This design was run with a modified .lib file in place of the original IHP SG13G2 PDK's. Gate delays, capacitances and power were changed (see the excerpt below), so these are not the results of the original IHP SG13G2. The PDK's .lef, .gds and wire RC files are unchanged.

`src/rtl/lstm_seq_ctrl.sv`:
```
// Sequencing controller for one lstm cell: serial weight/bias load, then one-sample-at-a-time
// stepping with initial h/C injection on sequence start and a per-step timeout watchdog.
module lstm_seq_ctrl #(
  parameter int unsigned WIDTH   = 16,
  parameter int unsigned LEN_W   = 8,
  parameter int unsigned TIMEOUT = 15
) (
  input  logic               clk,
  input  logic               rst_n,
  input  logic               cfg_valid,
  output logic               cfg_ready,
  input  logic [1:0]         cfg_sel,
  input  logic [1:0]         cfg_gate,
  input  logic [WIDTH-1:0]   cfg_data,
  input  logic               s_x_valid,
  output logic               s_x_ready,
  input  logic [WIDTH-1:0]   s_x_data,
  input  logic               s_x_first,
  input  logic               s_x_last,
  input  logic [WIDTH-1:0]   s_h_init,
  input  logic [WIDTH-1:0]   s_c_init,
  output logic               m_y_valid,
  input  logic               m_y_ready,
  output logic [WIDTH-1:0]   m_y_data,
  output logic [WIDTH-1:0]   m_c_data,
  output logic               m_y_last,
  input  logic               lstm_ready,
  output logic [4*WIDTH-1:0] lstm_weight_x,
  output logic [4*WIDTH-1:0] lstm_weight_h,
  output logic [4*WIDTH-1:0] lstm_bias_x,
  output logic [4*WIDTH-1:0] lstm_bias_h,
  output logic [3:0]         lstm_weight_x_valid,
  output logic [3:0]         lstm_weight_h_valid,
  output logic [3:0]         lstm_bias_x_valid,
  output logic [3:0]         lstm_bias_h_valid,
  output logic [WIDTH-1:0]   lstm_x_in,
  output logic [WIDTH-1:0]   lstm_h_in,
  output logic [WIDTH-1:0]   lstm_c_in,
  output logic               lstm_x_in_valid,
  output logic               lstm_h_in_valid,
  output logic               lstm_c_in_valid,
  input  logic [WIDTH-1:0]   lstm_y_out,
  input  logic [WIDTH-1:0]   lstm_c_out,
  input  logic               lstm_valid,
  output logic               busy,
  output logic [LEN_W-1:0]   seq_count,
  output logic [1:0]         err,
  input  logic               err_clr
);

  localparam int unsigned TW = $clog2(TIMEOUT + 1);
  localparam logic [TW-1:0] TLast = TW'(TIMEOUT - 1);

  typedef enum logic [1:0] {StIdle, StCfg, StIssue, StWait} state_e;

  state_e             state_q, state_d;
  logic               run_q;
  logic [4*WIDTH-1:0] wx_q, wx_d, wh_q, wh_d, bx_q, bx_d, bh_q, bh_d;
  logic [3:0]         wx_v_q, wx_v_d, wh_v_q, wh_v_d, bx_v_q, bx_v_d, bh_v_q, bh_v_d;
  logic [WIDTH-1:0]   x_q, x_d, h_q, h_d, c_q, c_d;
  logic               x_v_q, x_v_d, h_v_q, h_v_d, c_v_q, c_v_d;
  logic               last_q, last_d;
  logic [WIDTH-1:0]   y_q, y_d, yc_q, yc_d;
  logic               ylast_q, ylast_d, yv_q, yv_d;
  logic [LEN_W-1:0]   seq_q, seq_d;
  logic [1:0]         err_q, err_d, err_set;
  logic [TW-1:0]      cnt_q, cnt_d;
  logic               cfg_fire, x_fire;
  logic [3:0]         gate_oh;

  // run_q keeps both ready outputs low while reset is held and for the first cycle after
  assign cfg_ready = run_q && (state_q == StIdle) && lstm_ready;
  assign s_x_ready = run_q && (state_q == StIdle) && lstm_ready && !cfg_valid &&
                     (!yv_q || m_y_ready);
  assign cfg_fire  = cfg_valid && cfg_ready;
  assign x_fire    = s_x_valid && s_x_ready;
  assign gate_oh   = 4'b0001 << cfg_gate;

  always_comb begin
    state_d = state_q;
    wx_d = wx_q;  wh_d = wh_q;  bx_d = bx_q;  bh_d = bh_q;
    wx_v_d = '0;  wh_v_d = '0;  bx_v_d = '0;  bh_v_d = '0;
    x_d = x_q;  h_d = h_q;  c_d = c_q;
    x_v_d = 1'b0;  h_v_d = 1'b0;  c_v_d = 1'b0;
    last_d = last_q;
    y_d = y_q;  yc_d = yc_q;  ylast_d = ylast_q;  yv_d = yv_q;
    seq_d = seq_q;
    cnt_d = cnt_q;
    err_set = '0;

    if (yv_q && m_y_ready) yv_d = 1'b0;
    if (lstm_valid && (state_q != StWait)) err_set[1] = 1'b1;

    unique case (state_q)
      StIdle: begin
        if (cfg_fire) begin
          state_d = StCfg;
          unique case (cfg_sel)
            2'd0: begin wx_d = {4{cfg_data}}; wx_v_d = gate_oh; end
            2'd1: begin wh_d = {4{cfg_data}}; wh_v_d = gate_oh; end
            2'd2: begin bx_d = {4{cfg_data}}; bx_v_d = gate_oh; end
            default: begin bh_d = {4{cfg_data}}; bh_v_d = gate_oh; end
          endcase
        end else if (x_fire) begin
          state_d = StIssue;
          x_d     = s_x_data;
          x_v_d   = 1'b1;
          h_v_d   = s_x_first;
          c_v_d   = s_x_first;
          last_d  = s_x_last;
          if (s_x_first) begin
            h_d   = s_h_init;
            c_d   = s_c_init;
            seq_d = LEN_W'(1);
          end else if (seq_q != '1) begin
            seq_d = seq_q + LEN_W'(1);
          end
        end
      end
      StCfg: state_d = StIdle;
      StIssue: begin
        state_d = StWait;
        cnt_d   = '0;
      end
      StWait: begin
        if (lstm_valid) begin
          state_d = StIdle;
          y_d     = lstm_y_out;
          yc_d    = lstm_c_out;
          ylast_d = last_q;
          yv_d    = 1'b1;
        end else if (cnt_q == TLast) begin
          state_d    = StIdle;
          err_set[0] = 1'b1;
        end else begin
          cnt_d = cnt_q + TW'(1);
        end
      end
      default: state_d = StIdle;
    endcase

    // a set event in the same cycle beats the clear
    err_d = (err_clr ? 2'b00 : err_q) | err_set;
  end

  always_ff @(posedge clk or negedge rst_n) begin
    if (!rst_n) begin
      state_q <= StIdle;
      run_q   <= 1'b0;
      wx_q <= '0;  wh_q <= '0;  bx_q <= '0;  bh_q <= '0;
      wx_v_q <= '0;  wh_v_q <= '0;  bx_v_q <= '0;  bh_v_q <= '0;
      x_q <= '0;  h_q <= '0;  c_q <= '0;
      x_v_q <= 1'b0;  h_v_q <= 1'b0;  c_v_q <= 1'b0;
      last_q  <= 1'b0;
      y_q <= '0;  yc_q <= '0;  ylast_q <= 1'b0;  yv_q <= 1'b0;
      seq_q   <= '0;
      err_q   <= '0;
      cnt_q   <= '0;
    end else begin
      state_q <= state_d;
      run_q   <= 1'b1;
      wx_q <= wx_d;  wh_q <= wh_d;  bx_q <= bx_d;  bh_q <= bh_d;
      wx_v_q <= wx_v_d;  wh_v_q <= wh_v_d;  bx_v_q <= bx_v_d;  bh_v_q <= bh_v_d;
      x_q <= x_d;  h_q <= h_d;  c_q <= c_d;
      x_v_q <= x_v_d;  h_v_q <= h_v_d;  c_v_q <= c_v_d;
      last_q  <= last_d;
      y_q <= y_d;  yc_q <= yc_d;  ylast_q <= ylast_d;  yv_q <= yv_d;
      seq_q   <= seq_d;
      err_q   <= err_d;
      cnt_q   <= cnt_d;
    end
  end

  assign m_y_valid           = yv_q;
  assign m_y_data            = y_q;
  assign m_c_data            = yc_q;
  assign m_y_last            = ylast_q;
  assign lstm_weight_x       = wx_q;
  assign lstm_weight_h       = wh_q;
  assign lstm_bias_x         = bx_q;
  assign lstm_bias_h         = bh_q;
  assign lstm_weight_x_valid = wx_v_q;
  assign lstm_weight_h_valid = wh_v_q;
  assign lstm_bias_x_valid   = bx_v_q;
  assign lstm_bias_h_valid   = bh_v_q;
  assign lstm_x_in           = x_q;
  assign lstm_h_in           = h_q;
  assign lstm_c_in           = c_q;
  assign lstm_x_in_valid     = x_v_q;
  assign lstm_h_in_valid     = h_v_q;
  assign lstm_c_in_valid     = c_v_q;
  assign busy                = (state_q != StIdle) || yv_q;
  assign seq_count           = seq_q;
  assign err                 = err_q;

endmodule

```
`config.mk`:
```
export PLATFORM = ihp-sg13g2
export DESIGN_NAME = lstm_seq_ctrl
export DESIGN_NICKNAME = d
export VERILOG_FILES = /design/src/rtl/lstm_seq_ctrl.sv
export SDC_FILE = /design/constraint.sdc
export NUM_CORES = 1
export LEC_CHECK = 0
export BUFFER_PORTS_ARGS = -buffer_cell sg13g2_buf_2
export CAP_MARGIN = 20
export CORE_MARGIN = 25
export CORE_UTILIZATION = 42
export DETAILED_ROUTE_END_ITERATION = 10
export LIB_FILES = /design/modified/sg13g2_stdcell_typ_1p20V_25C.lib
export PLACE_DENSITY = 0.79
export SLEW_MARGIN = 30
export SYNTH_ARGS = -nofsm -noshare
export SYNTH_HDL_FRONTEND = slang
export SYNTH_SLANG_ARGS = --single-unit
```
`constraint.sdc`:
```
create_clock -name clk -period 1.5 [get_ports clk]
set_input_delay 0.3 -clock clk [delete_from_list [all_inputs] [get_ports clk]]
set_output_delay 0.3 -clock clk [all_outputs]
set_load 0.005 [all_outputs]
```
`ihp-sg13g2_excerpts/config.mk`:
```
# Some lines of ihp-sg13g2/config.mk
# The design's config.mk overrides what is set with ?=.
export DONT_USE_CELLS += \
sg13g2_lgcp_1 \
sg13g2_sighold \
sg13g2_slgcp_1 \
sg13g2_dfrbp_2
export MIN_ROUTING_LAYER    ?= Metal2
export MAX_ROUTING_LAYER    ?= Metal5
```
`ihp-sg13g2_excerpts/tech.lef`:
```
# Some lines of ihp-sg13g2/lef/sg13g2_tech.lef
LAYER Metal1
  TYPE ROUTING ;
  DIRECTION HORIZONTAL ;
  PITCH 0.42 ;
  WIDTH 0.16 ;
END Metal1
LAYER Metal2
  TYPE ROUTING ;
  DIRECTION VERTICAL ;
  PITCH 0.48 ;
  WIDTH 0.20 ;
END Metal2
LAYER Metal3
  TYPE ROUTING ;
  DIRECTION HORIZONTAL ;
  PITCH 0.42 ;
  WIDTH 0.20 ;
END Metal3
LAYER Metal4
  TYPE ROUTING ;
  DIRECTION VERTICAL ;
  PITCH 0.48 ;
  WIDTH 0.20 ;
END Metal4
LAYER Metal5
  TYPE ROUTING ;
  DIRECTION HORIZONTAL ;
  PITCH 0.42 ;
  WIDTH 0.20 ;
END Metal5
# Some lines of ihp-sg13g2/lef/sg13g2_stdcell.lef
SITE CoreSite
  CLASS CORE ;
  SIZE 0.48 BY 3.78 ;
END CoreSite
```
`ihp-sg13g2_excerpts/setRC.tcl`:
```
# Some lines of ihp-sg13g2/setRC.tcl
# Resistance in kohm and capacitance in pF, per um of wire. Final timing uses extracted values instead.
set_layer_rc -layer Metal2 -resistance 2.53519E-03 -capacitance 1.69121E-04
set_layer_rc -layer Metal3 -resistance 1.54329E-03 -capacitance 1.82832E-04
set_layer_rc -layer Metal4 -resistance 6.31424E-04 -capacitance 1.66454E-04
set_layer_rc -layer Metal5 -resistance 6.84051E-04 -capacitance 8.57431E-05
set_wire_rc -signal -resistance 2.07259E-03 -capacitance 1.73072E-04
set_wire_rc -clock -resistance 2.48603E-03 -capacitance 1.44812E-04
```
`ihp-sg13g2_excerpts/modified/cells.lib`:
```
/* modified .lib: these are not the original PDK's values */
/* An excerpt, not the whole library; the values are the modified ones that the flow read. It holds,
   for a selection of cell families, the type with the most total area after synthesis of the first
   run. Some cells of the worst setup path after synthesis of the first run are included. Some of
   that path's arcs have their delay table, with only the index points near the path's slews and
   loads. Where several tables fit an arc's edges, the slowest sets its delay; tables that set no
   delay on this path are left out. The other tables are samples, cut to their first index points.
   Everything else is left out. */
/* /design/modified/sg13g2_stdcell_typ_1p20V_25C.lib (modified) */
library (sg13g2_stdcell_typ_1p20V_25C) {
  delay_model : table_lookup;
  capacitive_load_unit (1,pf);
  leakage_power_unit : "1pW";
  time_unit : "1ns";
  voltage_unit : "1V";
  nom_voltage : 1.2;
  power_lut_template (POWER_7x7ds1) {
    variable_1 : input_transition_time;
    variable_2 : total_output_net_capacitance;
  }
  lu_table_template (TIMING_DELAY_7x7ds1) {
    variable_1 : input_net_transition;
    variable_2 : total_output_net_capacitance;
  }
  power_lut_template (passive_POWER_7x1ds1) {
    variable_1 : input_transition_time;
  }
  cell (sg13g2_a21oi_1) {
    area : 9.072;
    cell_leakage_power : 112.187;
    pin (Y) {
      direction : "output";
      function : "!((A1*A2)+B1)";
      max_capacitance : 0.3;
      timing () {
        related_pin : "A1";
        timing_sense : negative_unate;
        timing_type : combinational;
        cell_rise (TIMING_DELAY_7x7ds1) {
          index_1 ("0.0186, 0.0966");
          index_2 ("0.001, 0.0234");
          values ( \
            "0.0637979, 0.243036", \
            "0.098801, 0.28718" \
          );
        }
      }
    }
    pin (A1) {
      direction : "input";
      capacitance : 0.00250155;
      rise_capacitance : 0.00247831;
      fall_capacitance : 0.00252479;
    }
    pin (A2) {
      direction : "input";
      capacitance : 0.00253108;
      rise_capacitance : 0.00256953;
      fall_capacitance : 0.00249262;
    }
    pin (B1) {
      direction : "input";
      capacitance : 0.00238898;
      rise_capacitance : 0.0024475;
      fall_capacitance : 0.00233047;
    }
  }
  cell (sg13g2_and2_1) {
    area : 9.072;
    cell_leakage_power : 70.1811;
    pin (X) {
      direction : "output";
      function : "(A*B)";
      max_capacitance : 0.3;
      timing () {
        related_pin : "A";
        timing_sense : positive_unate;
        timing_type : combinational;
        cell_rise (TIMING_DELAY_7x7ds1) {
          index_1 ("0.0186, 0.0966");
          index_2 ("0.001, 0.0234");
          values ( \
            "0.0822089, 0.167502", \
            "0.122124, 0.208624" \
          );
        }
      }
    }
    pin (A) {
      direction : "input";
      capacitance : 0.00241543;
      rise_capacitance : 0.00241715;
      fall_capacitance : 0.0024137;
    }
    pin (B) {
      direction : "input";
      capacitance : 0.00240931;
      rise_capacitance : 0.00246002;
      fall_capacitance : 0.0023586;
    }
  }
  cell (sg13g2_buf_1) {
    area : 7.2576;
    cell_leakage_power : 55.1585;
    pin (X) {
      direction : "output";
      function : "A";
      max_capacitance : 0.3;
      internal_power () {
        related_pin : "A";
        rise_power (POWER_7x7ds1) {
          index_1 ("0.0186, 0.0966");
          index_2 ("0.001, 0.0234");
          values ( \
            "0.00794304, 0.00851294", \
            "0.00756584, 0.00803296" \
          );
        }
      }
    }
    pin (A) {
      direction : "input";
      capacitance : 0.00235393;
      rise_capacitance : 0.00238444;
      fall_capacitance : 0.00232341;
    }
  }
  cell (sg13g2_buf_4) {
    area : 14.5152;
    pin (X) {
      direction : "output";
      function : "A";
      max_capacitance : 1.2;
      timing () {
        related_pin : "A";
        timing_sense : positive_unate;
        timing_type : combinational;
        cell_fall (TIMING_DELAY_7x7ds1) {
          index_1 ("0.0966, 0.174");
          index_2 ("0.001, 0.0936");
          values ( \
            "0.121811, 0.201367", \
            "0.15192, 0.234022" \
          );
        }
      }
    }
    pin (A) {
      direction : "input";
      capacitance : 0.00385024;
      rise_capacitance : 0.00401357;
      fall_capacitance : 0.00368691;
    }
  }
  cell (sg13g2_dfrbpq_1) {
    area : 48.9888;
    cell_leakage_power : 403.308;
    pin (Q) {
      direction : "output";
      function : "IQ";
      max_capacitance : 0.3;
      timing () {
        related_pin : "CLK";
        timing_sense : non_unate;
        timing_type : rising_edge;
        cell_rise (TIMING_DELAY_7x7ds1) {
          index_1 ("0.0186, 0.0966");
          index_2 ("0.001, 0.0234");
          values ( \
            "0.14537, 0.206047", \
            "0.180311, 0.241523" \
          );
        }
      }
    }
    pin (CLK) {
      direction : "input";
      capacitance : 0.0025758;
      rise_capacitance : 0.0027615;
      fall_capacitance : 0.00235916;
      internal_power () {
        rise_power (passive_POWER_7x1ds1) {
          index_1 ("0.0186, 0.0966, 0.174");
          values ( \
            "0.0113782, 0.0109803, 0.0110075" \
          );
        }
      }
    }
    pin (D) {
      direction : "input";
      capacitance : 0.00132025;
      rise_capacitance : 0.00131086;
      fall_capacitance : 0.00132964;
    }
    pin (RESET_B) {
      direction : "input";
      capacitance : 0.00473059;
      rise_capacitance : 0.00473983;
      fall_capacitance : 0.00472289;
    }
    ff (IQ,IQN) {
      clear : "RESET_B'";
      clocked_on : "CLK";
      next_state : "D";
    }
  }
  cell (sg13g2_inv_1) {
    area : 5.4432;
    cell_leakage_power : 34.6518;
    pin (Y) {
      direction : "output";
      function : "!(A)";
      max_capacitance : 0.3;
      timing () {
        related_pin : "A";
        timing_sense : negative_unate;
        timing_type : combinational;
        cell_rise (TIMING_DELAY_7x7ds1) {
          index_1 ("0.0186, 0.0966, 0.174");
          index_2 ("0.001, 0.0234");
          values ( \
            "0.0252946, 0.104423", \
            "0.0489951, 0.156676", \
            "0.0608349, 0.198067" \
          );
        }
      }
    }
    pin (A) {
      direction : "input";
      capacitance : 0.00367034;
      rise_capacitance : 0.00373658;
      fall_capacitance : 0.00360411;
    }
  }
  cell (sg13g2_mux2_1) {
    area : 18.144;
    cell_leakage_power : 256.193;
    pin (X) {
      direction : "output";
      function : "(!S*A0)+(S*A1)";
      max_capacitance : 0.3;
      timing () {
        related_pin : "S";
        timing_sense : negative_unate;
        timing_type : combinational;
        when : "(A0 * !A1)";
        cell_fall (TIMING_DELAY_7x7ds1) {
          index_1 ("0.0186, 0.0966");
          index_2 ("0.001, 0.0234");
          values ( \
            "0.128905, 0.190356", \
            "0.159953, 0.221337" \
          );
        }
      }
      internal_power () {
        related_pin : "S";
        rise_power (POWER_7x7ds1) {
          index_1 ("0.0186, 0.0966, 0.174");
          index_2 ("0.001, 0.0234, 0.039");
          values ( \
            "0.0107106, 0.0111597, 0.0111921", \
            "0.0106028, 0.0110291, 0.0110981", \
            "0.010566, 0.0109088, 0.0109815" \
          );
        }
      }
    }
    pin (A0) {
      direction : "input";
      capacitance : 0.00266933;
      rise_capacitance : 0.00271009;
      fall_capacitance : 0.00262856;
    }
    pin (A1) {
      direction : "input";
      capacitance : 0.00276923;
      rise_capacitance : 0.00280982;
      fall_capacitance : 0.00272863;
    }
    pin (S) {
      direction : "input";
      capacitance : 0.0048483;
      rise_capacitance : 0.00489273;
      fall_capacitance : 0.00480387;
    }
  }
  cell (sg13g2_nand2_1) {
    area : 7.2576;
    cell_leakage_power : 82.0581;
    pin (Y) {
      direction : "output";
      function : "!(A*B)";
      max_capacitance : 0.3;
    }
    pin (A) {
      direction : "input";
      capacitance : 0.00317452;
      rise_capacitance : 0.0032204;
      fall_capacitance : 0.00312864;
    }
    pin (B) {
      direction : "input";
      capacitance : 0.00327593;
      rise_capacitance : 0.00340563;
      fall_capacitance : 0.00314622;
    }
  }
  cell (sg13g2_nand4_1) {
    area : 10.8864;
    pin (Y) {
      direction : "output";
      function : "!(A*B*C*D)";
      max_capacitance : 0.3;
      timing () {
        related_pin : "D";
        timing_sense : negative_unate;
        timing_type : combinational;
        cell_fall (TIMING_DELAY_7x7ds1) {
          index_1 ("0.0186, 0.0966");
          index_2 ("0.001, 0.0234, 0.039");
          values ( \
            "0.0895928, 0.281761, 0.414114", \
            "0.117498, 0.313184, 0.445927" \
          );
        }
      }
    }
    pin (A) {
      direction : "input";
      capacitance : 0.00315813;
      rise_capacitance : 0.00319272;
      fall_capacitance : 0.00312354;
    }
    pin (B) {
      direction : "input";
      capacitance : 0.00331137;
      rise_capacitance : 0.00341768;
      fall_capacitance : 0.00320506;
    }
    pin (C) {
      direction : "input";
      capacitance : 0.00333198;
      rise_capacitance : 0.00345226;
      fall_capacitance : 0.00321169;
    }
    pin (D) {
      direction : "input";
      capacitance : 0.00329927;
      rise_capacitance : 0.0034334;
      fall_capacitance : 0.00316516;
    }
  }
  cell (sg13g2_nor2_1) {
    area : 7.2576;
    cell_leakage_power : 53.9003;
    pin (Y) {
      direction : "output";
      function : "!(A+B)";
      max_capacitance : 0.3;
    }
    pin (A) {
      direction : "input";
      capacitance : 0.00386166;
      rise_capacitance : 0.00382547;
      fall_capacitance : 0.00389786;
    }
    pin (B) {
      direction : "input";
      capacitance : 0.00370721;
      rise_capacitance : 0.00380082;
      fall_capacitance : 0.00361358;
    }
  }
  cell (sg13g2_nor2b_1) {
    area : 9.072;
    pin (Y) {
      direction : "output";
      function : "!(A+!B_N)";
      max_capacitance : 0.3;
      timing () {
        related_pin : "B_N";
        timing_sense : positive_unate;
        timing_type : combinational;
        cell_rise (TIMING_DELAY_7x7ds1) {
          index_1 ("0.0186, 0.0966, 0.174");
          index_2 ("0.001, 0.0234");
          values ( \
            "0.10496, 0.296671", \
            "0.153926, 0.345998", \
            "0.185404, 0.37774" \
          );
        }
      }
    }
    pin (A) {
      direction : "input";
      capacitance : 0.00371282;
      rise_capacitance : 0.00380667;
      fall_capacitance : 0.00361897;
    }
    pin (B_N) {
      direction : "input";
      capacitance : 0.00287773;
      rise_capacitance : 0.00291609;
      fall_capacitance : 0.00283939;
    }
  }
  cell (sg13g2_o21ai_1) {
    area : 9.072;
    cell_leakage_power : 67.1192;
    pin (Y) {
      direction : "output";
      function : "!((A1+A2)*B1)";
      max_capacitance : 0.3;
      timing () {
        related_pin : "A1";
        timing_sense : negative_unate;
        timing_type : combinational;
        cell_rise (TIMING_DELAY_7x7ds1) {
          index_1 ("0.0186, 0.0966");
          index_2 ("0.001, 0.0234");
          values ( \
            "0.0601573, 0.201264", \
            "0.0858135, 0.230429" \
          );
        }
      }
    }
    pin (A1) {
      direction : "input";
      capacitance : 0.00296696;
      rise_capacitance : 0.00304848;
      fall_capacitance : 0.00288545;
    }
    pin (A2) {
      direction : "input";
      capacitance : 0.00293973;
      rise_capacitance : 0.00310424;
      fall_capacitance : 0.00277522;
    }
    pin (B1) {
      direction : "input";
      capacitance : 0.00282447;
      rise_capacitance : 0.00290367;
      fall_capacitance : 0.00274528;
    }
  }
  cell (sg13g2_or4_1) {
    area : 14.5152;
    cell_leakage_power : 89.3585;
    pin (X) {
      direction : "output";
      function : "(A+B+C+D)";
      max_capacitance : 0.3;
      timing () {
        related_pin : "A";
        timing_sense : positive_unate;
        timing_type : combinational;
        cell_rise (TIMING_DELAY_7x7ds1) {
          index_1 ("0.0186, 0.0966, 0.174");
          index_2 ("0.001, 0.0234, 0.039");
          values ( \
            "0.10065, 0.204415, 0.27025", \
            "0.164839, 0.268376, 0.334234", \
            "0.209195, 0.314572, 0.38019" \
          );
        }
      }
    }
    pin (A) {
      direction : "input";
      capacitance : 0.00235494;
      rise_capacitance : 0.00236693;
      fall_capacitance : 0.00234296;
    }
    pin (B) {
      direction : "input";
      capacitance : 0.00227241;
      rise_capacitance : 0.00230435;
      fall_capacitance : 0.00224047;
    }
    pin (C) {
      direction : "input";
      capacitance : 0.00224259;
      rise_capacitance : 0.00228899;
      fall_capacitance : 0.00219621;
    }
    pin (D) {
      direction : "input";
      capacitance : 0.00216788;
      rise_capacitance : 0.00226278;
      fall_capacitance : 0.00207299;
    }
  }
  cell (sg13g2_tiehi) {
    area : 7.2576;
    cell_leakage_power : 49.3562;
    pin (L_HI) {
      direction : "output";
      function : "1";
    }
  }
}
```
# results with the modified .lib
# == After elaboration in Yosys (flattened, before gate mapping) ==
# Cells that the tools add are included.
# classes
addsub,2
n_eq_ne,12
shift,1
mux,36
bitwise,3
n_reduce_logical,28
# ops
cell,count
two-way mux 4 bit,14
AND reduction 3 bit,6
two-way mux 8 bit,2
two-way mux 1 bit,13
two-way mux 2 bit,5
"adder 8 x 1 -> 8 bit, second input constant",1
logical AND 1 bit,8
"inequality test 8 bit, second input constant",1
case mux 2 bit (4 select lines),1
case mux 4 bit (2 select lines),1
AND reduction 4 bit,2
"equality test 2 bit, second input constant",3
"inequality test 2 bit, second input constant",3
"inequality test 3 bit, second input constant",2
nonzero test 2 bit,3
"adder 4 x 1 -> 4 bit, second input constant",1
"equality test 2 x 1 -> 1 bit, second input constant",2
"equality test 4 bit, second input constant",1
zero test 2 bit,2
AND reduction 2 bit,2
"<< shifter 1 x 2 -> 4 bit, first input constant",1
OR reduction 3 bit,1
zero test 1 bit,2
logical OR 1 bit,2
2 further kinds,3
# totals
reg_bits,374
elab_cells,105

# == Longest topological paths before layout ==
# Gate-level depths: netlist of the first run.
# logic_depth
word_depth,9
depth_mapped,7
mapped_depth_nobuf,5

# == Least setup slack after synthesis of the first run ==
# No wires, ideal clock.
# synth_timing
path_kind,input-to-reg
startpoint,input s_x_valid
endpoint,register c_q[0] (netlist: lstm_c_in[0])
arrival_time_ns,1.308
required_time_ns,1.388
path_slack_ns,0.080
path_stages,6
n_path_buf,2
path_cell_list,nor2b_1 nand4_1 buf_4 nor2_2 buf_8 mux2_1
# synth_via
elab_chain_cells,2
# synth_rtl
item,line_no,source
"start, declared",15,"input logic s_x_valid,"
logical AND 1 bit,76,assign x_fire = s_x_valid && s_x_ready;
AND reduction 4 bit (no source line),--,
"end signal, assigned",152,x_q <= '0; h_q <= '0; c_q <= '0;
"end signal, assigned",164,x_q <= x_d; h_q <= h_d; c_q <= c_d;
"end, declared",60,"logic [WIDTH-1:0] x_q, x_d, h_q, h_d, c_q, c_d;"
# No other way between the ends.
# A chain may end at the register's enable or synchronous reset.

# == Worst setup path in the final report of the first run ==
# layout_timing
startpoint,register yv_q (netlist: m_y_valid)
endpoint,output s_x_ready
# layout_via
elab_chain_cells,3
# layout_rtl
item,line_no,source
"start, declared",64,"logic ylast_q, ylast_d, yv_q, yv_d;"
"start signal, assigned",167,y_q <= y_d; yc_q <= yc_d; ylast_q <= ylast_d; yv_q <= yv_d;
zero test 1 bit,74,(!yv_q || m_y_ready);
logical OR 1 bit,74,
logical AND 1 bit,73,assign s_x_ready = run_q && (state_q == StIdle) && lstm_ready && !cfg_valid &&
"end, declared",16,"output logic s_x_ready,"
# No other way between the ends.

# == The excerpt's cells in the synthesized netlist of the first run ==
# synth_cell_usage
cell,count,total_area_um2
dfrbpq_1,182,8916.0
mux2_1,149,2703.5
buf_1,205,1487.8
a21oi_1,11,99.8
o21ai_1,10,90.7
nor2_1,12,87.1
nand2_1,11,79.8
nor2b_1,8,72.6
and2_1,7,63.5
inv_1,11,59.9
nand4_1,4,43.5
or4_1,2,29.0
buf_4,1,14.5
tiehi,1,7.3
other types (14),49,573.2
all cells,663,14328.2

# == Cell delays on the worst setup path before layout of the first run ==
# No wires, ideal clock.
# synth_launch
path_kind,input-to-reg
port_arrival_ns,0.3000
# synth_path_arcs
cell,arc,edge_in_out,input_transition_ns,load_cap_pF,cell_delay_ns
nor2b_1,B_N -> Y,rise -> rise,0.0000,0.0034,0.1141
nand4_1,D -> Y,rise -> fall,0.0690,0.0037,0.1309
buf_4,A -> X,fall -> fall,0.0978,0.0298,0.1470
nor2_2,B -> Y,fall -> rise,0.0483,0.0467,0.2639
buf_8,A -> X,rise -> rise,0.3039,0.0489,0.2056
mux2_1,S -> X,rise -> fall,0.0601,0.0013,0.1463
# synth_capture
arrival_time_ns,1.3079
required_time_ns,1.3877
path_slack_ns,0.0798

# results with the modified .lib
==> results of run 1 <==
[cell usage after synthesis, types with 2 or more instances]
master	n	area share, %
o21ai_1	10	0.63
nor2_1	12	0.61
nand2b_1	5	0.32
a22oi_1	4	0.30
buf_1	205	10
and2_1	7	0.44
nor2b_1	8	0.51
inv_1	11	0.42
nand4_1	4	0.30
buf_2	10	0.63
nand2_1	11	0.56
or4_1	2	0.20
a21oi_1	11	0.70
nor2_2	2	0.15
buf_8	5	0.82
nand3_1	4	0.25
dfrbpq_1	182	62
mux2_1	149	19
and4_1	2	0.20
nor3_1	5	0.32
a21o_1	5	0.44
nor4_1	2	0.15
or3_1	2	0.18
[cell families after synthesis]
family                 after synthesis
flip-flops                         182
AO/OA/AOI/OAI                       30
buffers and inverters              233
AND/OR/NAND/NOR                     68
other                                1
multiplexers                       149
[power by group through the flow]
stage / Sequential, mW / Clock (mW) / Combinational (mW)
2_1_floorplan: 10.4 / 0 / 2.87
3_3_place_gp: 10.7 / 0 / 6.33
3_5_place_dp: 10.7 / 0 / 6.41
4_1_cts: 10.7 / 6.14 / 6.48
5_1_grt: 10.9 / 6.38 / 6.96
6_report: 10.7 / 6.10 / 6.55
[worst paths after layout]
kind / end / cells past startpoint
worst max register to register: lstm_c_in[3] / 8
worst min register to register: m_y_data[0] / 1
min in group asynchronous: lstm_bias_x_valid[0] / 2
worst max-delay path: s_x_ready / 5
max in group asynchronous: seq_count[7] / 4
worst min-delay path: lstm_x_in[13] / 2
[final cells by class]
type	instances	area, µm²	area share, %
timing repair buffer	622	6340	30.8
clock buffer	59	1590	7.74
sequential	182	8920	43.3
inverter	12	70.8	0.343
tie	1	7.26	0.0352
multi-input combinational	247	3680	17.9
[stage by stage]
stage	hold WS [ns]	instance area [µm²]	power, mW
2_1_floorplan	0.275	14300	13.3
5_1_grt	0.000598	20600	24.2
6_report	0.0231	20600	23.3
3_3_place_gp	0.285	17900	17.0
3_5_place_dp	0.286	17900	17.1
4_1_cts	0.00000897	19700	23.3
[cells in the final DEF (no fill, tap or decap), drive strengths merged]
master       netlist  layout
a21o               5       5
a21oi             11      11
a22oi              4       4
and2               7       7
and3               1       1
and4               2       2
buf              221     638
dfrbpq           182     182
dlygate4sd3        0      43
inv               12      12
mux2             149     149
nand2             11      11
nand2b             5       5
nand3              4       4
nand3b             1       1
nand4              4       4
nor2              14      14
nor2b              8       8
nor3               5       5
nor4               2       2
o21ai             10      10
or3                2       2
or4                2       2
tiehi              1       1
[what timing repair did]
item,4_1_cts,5_1_grt
hold endpoints to repair,10,62
pin swaps,2,10
hold buffers,10,33
setup endpoints to repair,2,89
resized for setup,1,34
setup buffers,5,13
gates cloned,0,0
[layer usage]
| metal | routed length, µm | share of wire, % | GRT usage [%] |
|---|---|---|---|
| Metal2 | 21000 | 51 | 20.7 |
| Metal3 | 20100 | 48 | 16.0 |
| Metal4 | 369 | 0.89 | 0 |
| Metal5 | 0 | 0 | 0 |
==> metrics, run 1 <==
clock share of power=26.1%; Psw=between 4 and 5 mW; failing checks=max-fanout violations; Tot GR Track Use=9.06%; final worst slack=roughly 0.0094 ns; Worst EP arrival=around 1.2 ns; CP endpoint kind=output port; Clock Sinks=182; largest net degree at the start of global routing=17; DR vias=5984; initial antenna violation count=0; synthesized area=14300 µm²; hold_sp=s_x_data[13]; CP top delay family=simple AND/OR/NAND/NOR gates; slowest cell on the critical path=dfrbpq_2; Reg clk slew, reported paths=approximately 0.030 ns; Placement Setup Slack=-0.121 ns; fillers=1547; largest family of logic cells by synthesized area=multiplexers; die area=55100 µm²; Synth Net Count=773; Post-DP HPWL=33300 µm; Worst Path Buf+Inv=2; routability congestion estimate=0.669; Starting Density=between 40% and 50%; Final Max Slew Viols=0; CTS tree=built; die height=235 µm; n_taps=0; Clock Latency Late Sink=0.49 ns; # Max-Cap Violations=0; final cell count without fillers=1123; First-pass DRT Iterations=4; YS warnings=1; CTS H-tree lvls=5; syn avg cell area=21.6 µm²; max_slew headroom=89.6%; worst clock skew=roughly 0.027 ns; routed length per instance=36.9 µm; post-synthesis mux area share=18.9%; total negative slack=0 ns; P_leak=795 nW; Compound-Gate Fraction of Synth Area=under 10%; RSZ-0062 raised after global routing=true; pins over their fanout limit=1; Vias/cell=5.33; VDD IR max=~11 mV; worst min path class=input pin to register; Num CTS Buffers=49; Netlist cell types=28; crit-path max cell delay=0.18 ns; vias in the first global route=between 6k and 7k; first-pass GRT wire length=roughly 54000 µm; number of inserted diodes=0; core area=33400 µm²; Routed Antenna Nets=0; crit-path max FO=3; PD cells=1130 nW/µm²; Cells after Synth=663; Reg2Reg Setup Slack=0.03 ns; Post-Route WL=~41000 µm; RR Startpoint=state_q[1]; Ports=480; ys flop type=dfrbpq_1; initial DRC count=334; maximum root-to-sink buffer count=3; Overflow after GRT=0; DIE WIDTH=235 µm; xor and xnor fraction of the mapped netlist area=0%; simple-gate share of the synthesized area=4.37%; Comb pwr share=around 28%; Port Buffer Count=479; actual slew at the worst max-slew pin=0.262 ns; share of cells above drive strength 1=about 54%; status=complete, but fails checks; fin nets=1225; Final setup viols=0; count of standard-cell rows=between 40 and 50; placed cell count=1003; Sw Share=20.7%; CP Class=register to output port; Pint=about 19 mW; Final period util=99.4%; Tmin final=1.49 ns; Critical Path Source=m_y_valid; Final Core Density=61.8%; Critical Path RT=between 1 and 1.5 ns; crit-path cells=nand2b_1 > buf_1 > nor2b_2 > and2_1 > buf_2; Area Overhead vs Synth=43.9%; Seq cells post-synth=182; Seq/Total Area, Yosys=62.2%; Fin. Hold Viols=0; Startpoint Class=register; FMAX=0.671 GHz; clock root buffer=buf_8; residual DRC count=0; Sequential Power Share=45.8%
(Power assumes the default switching activity.)
==> run 2: changes to the inputs <==
CAP_MARGIN = default   (was 20)
CORE_UTILIZATION = 46   (was 42)
PLACE_DENSITY = 0.82   (was 0.79)
clock period = 1.6 ns   (was 1.5 ns; I/O delays follow)
# results with the modified .lib
==> run 2 against run 1 <==
The run still ends with max-fanout violations unresolved. Sequential power is 7% lower. Worst hold slack gained 0.023 ns. Design area is 1.1% lower.
==> metrics, run 2 (synthesized netlist as in run 1, its figures left out) <==
CTS H-tree lvls=5 (unchanged); Area Overhead vs Synth=42.3%; FMAX=around 0.66 GHz; Starting Density=46.9% (+3.9 points); Power, Total=22.0 mW (-5.9%); final worst slack=0.0915 ns (+0.0821 ns); Metal3 wire len=19800 µm (-1.1%); worst min path class=input pin to register; Tmin final=between 1.5 and 2 ns; Critical Path RT=1.28 ns (+0.08 ns); largest net degree at the start of global routing=17 (unchanged); count of standard-cell rows=46 (-4.2%); CP top delay family=simple AND/OR/NAND/NOR gates; status=complete, but fails checks; worst clock skew=0.0253 ns (-0.00151 ns); Port Buffer Count=479 (unchanged); Final setup viols=0 (unchanged); Reg clk slew, reported paths=0.03 ns (about the same); Fin. Hold Viols=0 (unchanged); Routed Antenna Nets=0 (unchanged); crit-path cells=nor2_2 > and2_2 > and2_1 > buf_8; Num CTS Buffers=49 (unchanged); n_taps=0 (unchanged); Startpoint Class=register; Sw Share=21.1% (+0.40 points); hold_ws=0.0457 ns (+0.0227 ns); Metal4 WL=870 µm (+140%); Ports=480 (unchanged); fin nets=1218 (-0.57%); die area=51300 µm² (-6.9%); VDD IR max=9.21 mV (-20%); Post-DP HPWL=32900 µm (-1.2%); die height=226 µm (-3.5%); crit-path max FO=4 (+1); routability congestion estimate=0.663 (-0.88%); max_slew headroom=89.0% (-0.60 points); initial antenna violation count=0 (unchanged); Comb pwr share=28.2% (about the same); Psw=4.63 mW (-4.0%); number of inserted diodes=0 (unchanged); vias in the first global route=6167 (-1.2%); Worst EP arrival=1.19 ns (about the same); Clock Sinks=182 (unchanged); Worst Path Buf+Inv=1 (-1); DR vias=6075 (+1.5%); PD cells=1080 nW/µm² (-4.8%); slowest cell on the critical path=dfrbpq_2; Metal2 WL=22300 µm (+5.9%); clock root buffer=buf_8; CTS tree=built; DIE WIDTH=226 µm (-3.5%); Placement Setup Slack=-0.0752 ns (+0.0454 ns); Overflow after GRT=0 (unchanged); placed cell count=1004 (+0.10%); final cell count without fillers=1116 (-0.62%); most common cell after layout, fill and taps aside=buf_2; # Max-Cap Violations=0 (unchanged); clock share of power=26.1% (about the same); share of cells above drive strength 1=52.7% (-1.1 points); initial DRC count=319 (-4.5%); Clock Latency Late Sink=0.49 ns (about the same); CP Class=register to output port; CP endpoint kind=output port; maximum root-to-sink buffer count=3 (unchanged); residual DRC count=0 (unchanged); Vias/cell=5.44 (+2.2%); First-pass DRT Iterations=5 (+1); crit-path max cell delay=0.18 ns (about the same); Sequential Power Share=45.7% (about the same); actual slew at the worst max-slew pin=0.277 ns (+0.0150 ns); core area=30500 µm² (-8.4%); failing checks=max-fanout violations; pins over their fanout limit=1 (unchanged); first-pass GRT wire length=54600 µm (+0.37%); Final Max Slew Viols=0 (unchanged); most frequent cells in the layout=505 x buf_2, 180 x dfrbpq_1, 149 x mux2_1, 48 x dlygate4sd3_1, 46 x buf_8; Post-Route WL=43000 µm (+3.7%); Final Core Density=66.8% (+5.0 points); Tot GR Track Use=9.81% (+0.75 points); Final period util=94.3%; routed length per instance=38.5 µm (+4.3%); Pint=17.3 mW (-6.3%); P_leak=665 nW (-16%)
run 2: what timing repair did:
item / 4_1_cts / 5_1_grt
setup endpoints to repair: 1 / 2
gates resized for setup: 1 / 5
hold endpoints to repair: 0 / 48
pin swaps: 1 / 3
hold buffers: 0 / 48
setup buffers: 2 / 3
run 2: metrics by stage:
stage                     setup TNS, ns  cell area, µm²
after CTS                             0           19600
after global placement           -0.338           18000
after global routing           -0.00251           20400
after floorplan                       0           14300
after detailed placement         -0.613           18000
final                                 0           20400
run 2: per-layer routing:
metal   vias to the layer above  share of wire, %  global-route usage [%]
Metal2                     2884                52                    22.9
Metal1                     3076                 -                       -
Metal5                        -                 0                       0
Metal4                        0               2.0                   0.179
Metal3                      115                46                    16.8
run 2: cell type report:
cell class | count | area (µm²)
clock buffer | 59 | 1590
inverter | 12 | 67.1
fill | 1298 | 10200
sequential | 182 | 8920
tie | 1 | 7.26
multi-input combinational | 247 | 3630
timing repair buffer | 615 | 6170
run 2: final timing paths:
path                                from  slack, ns               to  cells past startpoint
setup / recovery              state_q[1]       0.09        s_x_ready                      4
hold / removal               s_h_init[7]       0.05     lstm_h_in[7]                      2
setup reg to reg              state_q[1]       0.13    lstm_h_in[13]                      8
hold reg to reg            lstm_x_in[14]       0.29    lstm_x_in[14]                      1
max in group asynchronous          rst_n       0.87  lstm_bias_x[48]                      3
min in group asynchronous          rst_n       0.18       state_q[1]                      1
run 2: power by group through the flow:
| stage | combinational [mW] | sequential [mW] | clock [mW] |
|---|---|---|---|
| 2_1_floorplan | 2.69 | 9.75 | 0 |
| 3_3_place_gp | 5.93 | 10.0 | 0 |
| 3_5_place_dp | 6.04 | 10.0 | 0 |
| 4_1_cts | 6.07 | 10.0 | 5.76 |
| 5_1_grt | 6.54 | 10.2 | 6.00 |
| 6_report | 6.19 | 10.0 | 5.73 |
==> run 3: changes to the inputs <==
REMOVE_ABC_BUFFERS = 1   (was default)
# results with the modified .lib
==> run 3 against run 2 <==
The run still ends with max-fanout violations unresolved. Count of clock-buffer cells in the layout stayed put. Non-clock buffer count is 8 lower. Register-to-register slack better by 0.04 ns. Critical path depth stayed put. Worst hold slack worse by 0.0082 ns. Combinational power hardly changed. Utilization is 0.41 points lower. Clock skew is 0.019 ns lower. Global-route usage is 0.26 points higher. Sequential share of layout area is 0.25 points higher. Wire length is 0.13% lower. Final cell count is 0.72% lower. Largest cell class unchanged.
==> metrics, run 3 (synthesized netlist as in run 1, its figures left out) <==
status=complete, but fails checks; failing checks=max-fanout violations; Post-Route WL=42900 µm (-0.13%); max_slew headroom=86.8% (-2.2 points); Overflow after GRT=0 (unchanged); slowest cell on the critical path=dfrbpq_1; most frequent cells in the layout=505 x buf_2, 182 x dfrbpq_1, 149 x mux2_1, 49 x buf_8, 47 x dlygate4sd3_1; first-pass GRT wire length=55500 µm (+1.6%); Area Overhead vs Synth=41.5%; Multi-input gate area=3630 µm² (-0.15%); Critical Path RT=1.28 ns (about the same); count of standard-cell rows=46 (unchanged); Startpoint Class=register; crit-path max cell delay=0.18 ns (about the same); total negative slack=0 ns (unchanged); DIE WIDTH=226 µm (unchanged); largest net degree at the start of global routing=17 (unchanged); crit-path cells=nor2_2 > and2_2 > and2_1 > buf_2; Metal3 wire len=20200 µm (+2.0%); PD cells=1080 nW/µm² (+0.53%); Tmin final=1.50 ns (-0.0124 ns); residual DRC count=0 (unchanged); most common cell after layout, fill and taps aside=buf_2; Metal2 WL=21800 µm (-2.1%); Reg clk slew, reported paths=0.03 ns (about the same); final cell count without fillers=1108 (-0.72%); number of inserted diodes=0 (unchanged); FMAX=0.668 GHz (+0.83%); Vias/cell=5.55 (+1.9%); VDD IR max=10.2 mV (+11%); clock root buffer=buf_8; core area=30500 µm² (unchanged); placed cell count=998 (-0.60%); Tot GR Track Use=10.1% (+0.26 points); Port Buffer Count=479 (unchanged); Post-DP HPWL=33200 µm (+0.93%); Worst Path Buf+Inv=1 (unchanged); Final setup viols=0 (unchanged); initial antenna violation count=0 (unchanged); CTS H-tree lvls=5 (unchanged); area occupied by registers=8920 µm² (about the same); Worst EP arrival=1.18 ns (about the same); CP Class=register to output port; worst clock skew=0.00610 ns (-0.0192 ns); CP endpoint kind=output port; Power, Total=21.9 mW (about the same); fillers=1309 (+0.85%); Routed Antenna Nets=0 (unchanged); Clock Latency Late Sink=0.48 ns (about the same); Final Max Slew Viols=0 (unchanged); Final period util=93.5% (-0.78 points); routed length per instance=38.7 µm (+0.59%); crit-path max FO=3 (-1); die area=51300 µm² (unchanged); Metal4 WL=888 µm (+2.1%); RSZ-0062 raised after global routing=false; CTS tree=built; share of cells above drive strength 1=52.6% (-0.071 points); pins over their fanout limit=1 (unchanged); die height=226 µm (unchanged); fin nets=1210 (-0.66%); P_leak=666 nW (+0.16%); Clock Sinks=182 (unchanged); actual slew at the worst max-slew pin=0.331 ns (+0.0543 ns); initial DRC count=368 (+15%); First-pass DRT Iterations=4 (-1); Num CTS Buffers=49 (unchanged); maximum root-to-sink buffer count=3 (unchanged); Final Core Density=66.4% (-0.41 points); # Max-Cap Violations=0 (unchanged); routability congestion estimate=0.685 (+3.3%); vias in the first global route=6137 (-0.49%); Ports=480 (unchanged); Starting Density=46.9% (unchanged); DR vias=6144 (+1.1%); CP top delay family=simple AND/OR/NAND/NOR gates; Fin. Hold Viols=0 (unchanged); n_taps=0 (unchanged); worst min path class=input pin to register
==> run 3: final cells by class <==
| type | instances | share of cell area (%) |
|---|---|---|
| Tie cell | 1 | 0.0358 |
| Multi-Input combinational cell | 247 | 17.9 |
| Timing Repair Buffer | 607 | 29.9 |
| Clock buffer | 59 | 7.87 |
| Inverter | 12 | 0.331 |
| Sequential cell | 182 | 44.0 |
==> run 3: worst paths after layout <==
check / start / endpoint / slack [ns] / cells past startpoint
setup / recovery: state_q[1] / s_x_ready / 0.10 / 4
hold / removal: s_h_init[14] / lstm_h_in[14] / 0.04 / 2
setup reg to reg: state_q[1] / lstm_weight_x_valid[1] / 0.17 / 7
hold reg to reg: m_y_data[12] / m_y_data[12] / 0.29 / 1
max in group asynchronous: rst_n / lstm_x_in[6] / 0.38 / 6
min in group asynchronous: rst_n / lstm_x_in[10] / 0.29 / 2
==> run 3: metal layers <==
metal | share of wire [%] | vias up | track usage [%]
Metal3 | 47 | 112 | 17.3
Metal2 | 51 | 2968 | 23.3
Metal5 | 0 | - | 0
Metal1 | - | 3064 | -
Metal4 | 2.1 | 0 | 0.376
==> run 3: power by group <==
part,switching (mW),internal [mW]
Combinational,2.13,4.03
Clock,1.44,4.30
Sequential,1.07,8.97
==> run 3: timing repair <==
item	4_1_cts	5_1_grt
setup buffers	2	2
hold buffers	0	47
gates resized for setup	1	0
hold endpoints to repair	0	47
pin swaps	1	1
setup endpoints to repair	1	2
==> run 3: worst reg2reg max path, stage by stage, from the launching register on <==
cell and delay [ns]:
dfrbpq_1 0.18, nor2_2 0.12, buf_1 0.13, nand3_1 0.15
or3_1 0.27, buf_8 0.13, buf_2 0.16, nor2_1 0.15
==> run 3: through the flow <==
| stage | area, µm² | hold slack, ns | setup slack, ns |
|---|---|---|---|
| after floorplan | 12600 | 0.275 | -0.564 |
| after CTS | 19500 | 0.00235 | 0.0299 |
| final | 20300 | 0.0375 | 0.104 |
| after global placement | 17900 | 0.285 | 0.0111 |
| after detailed placement | 17900 | 0.285 | -0.0829 |
| after global routing | 20300 | -0.00115 | 0.00511 |
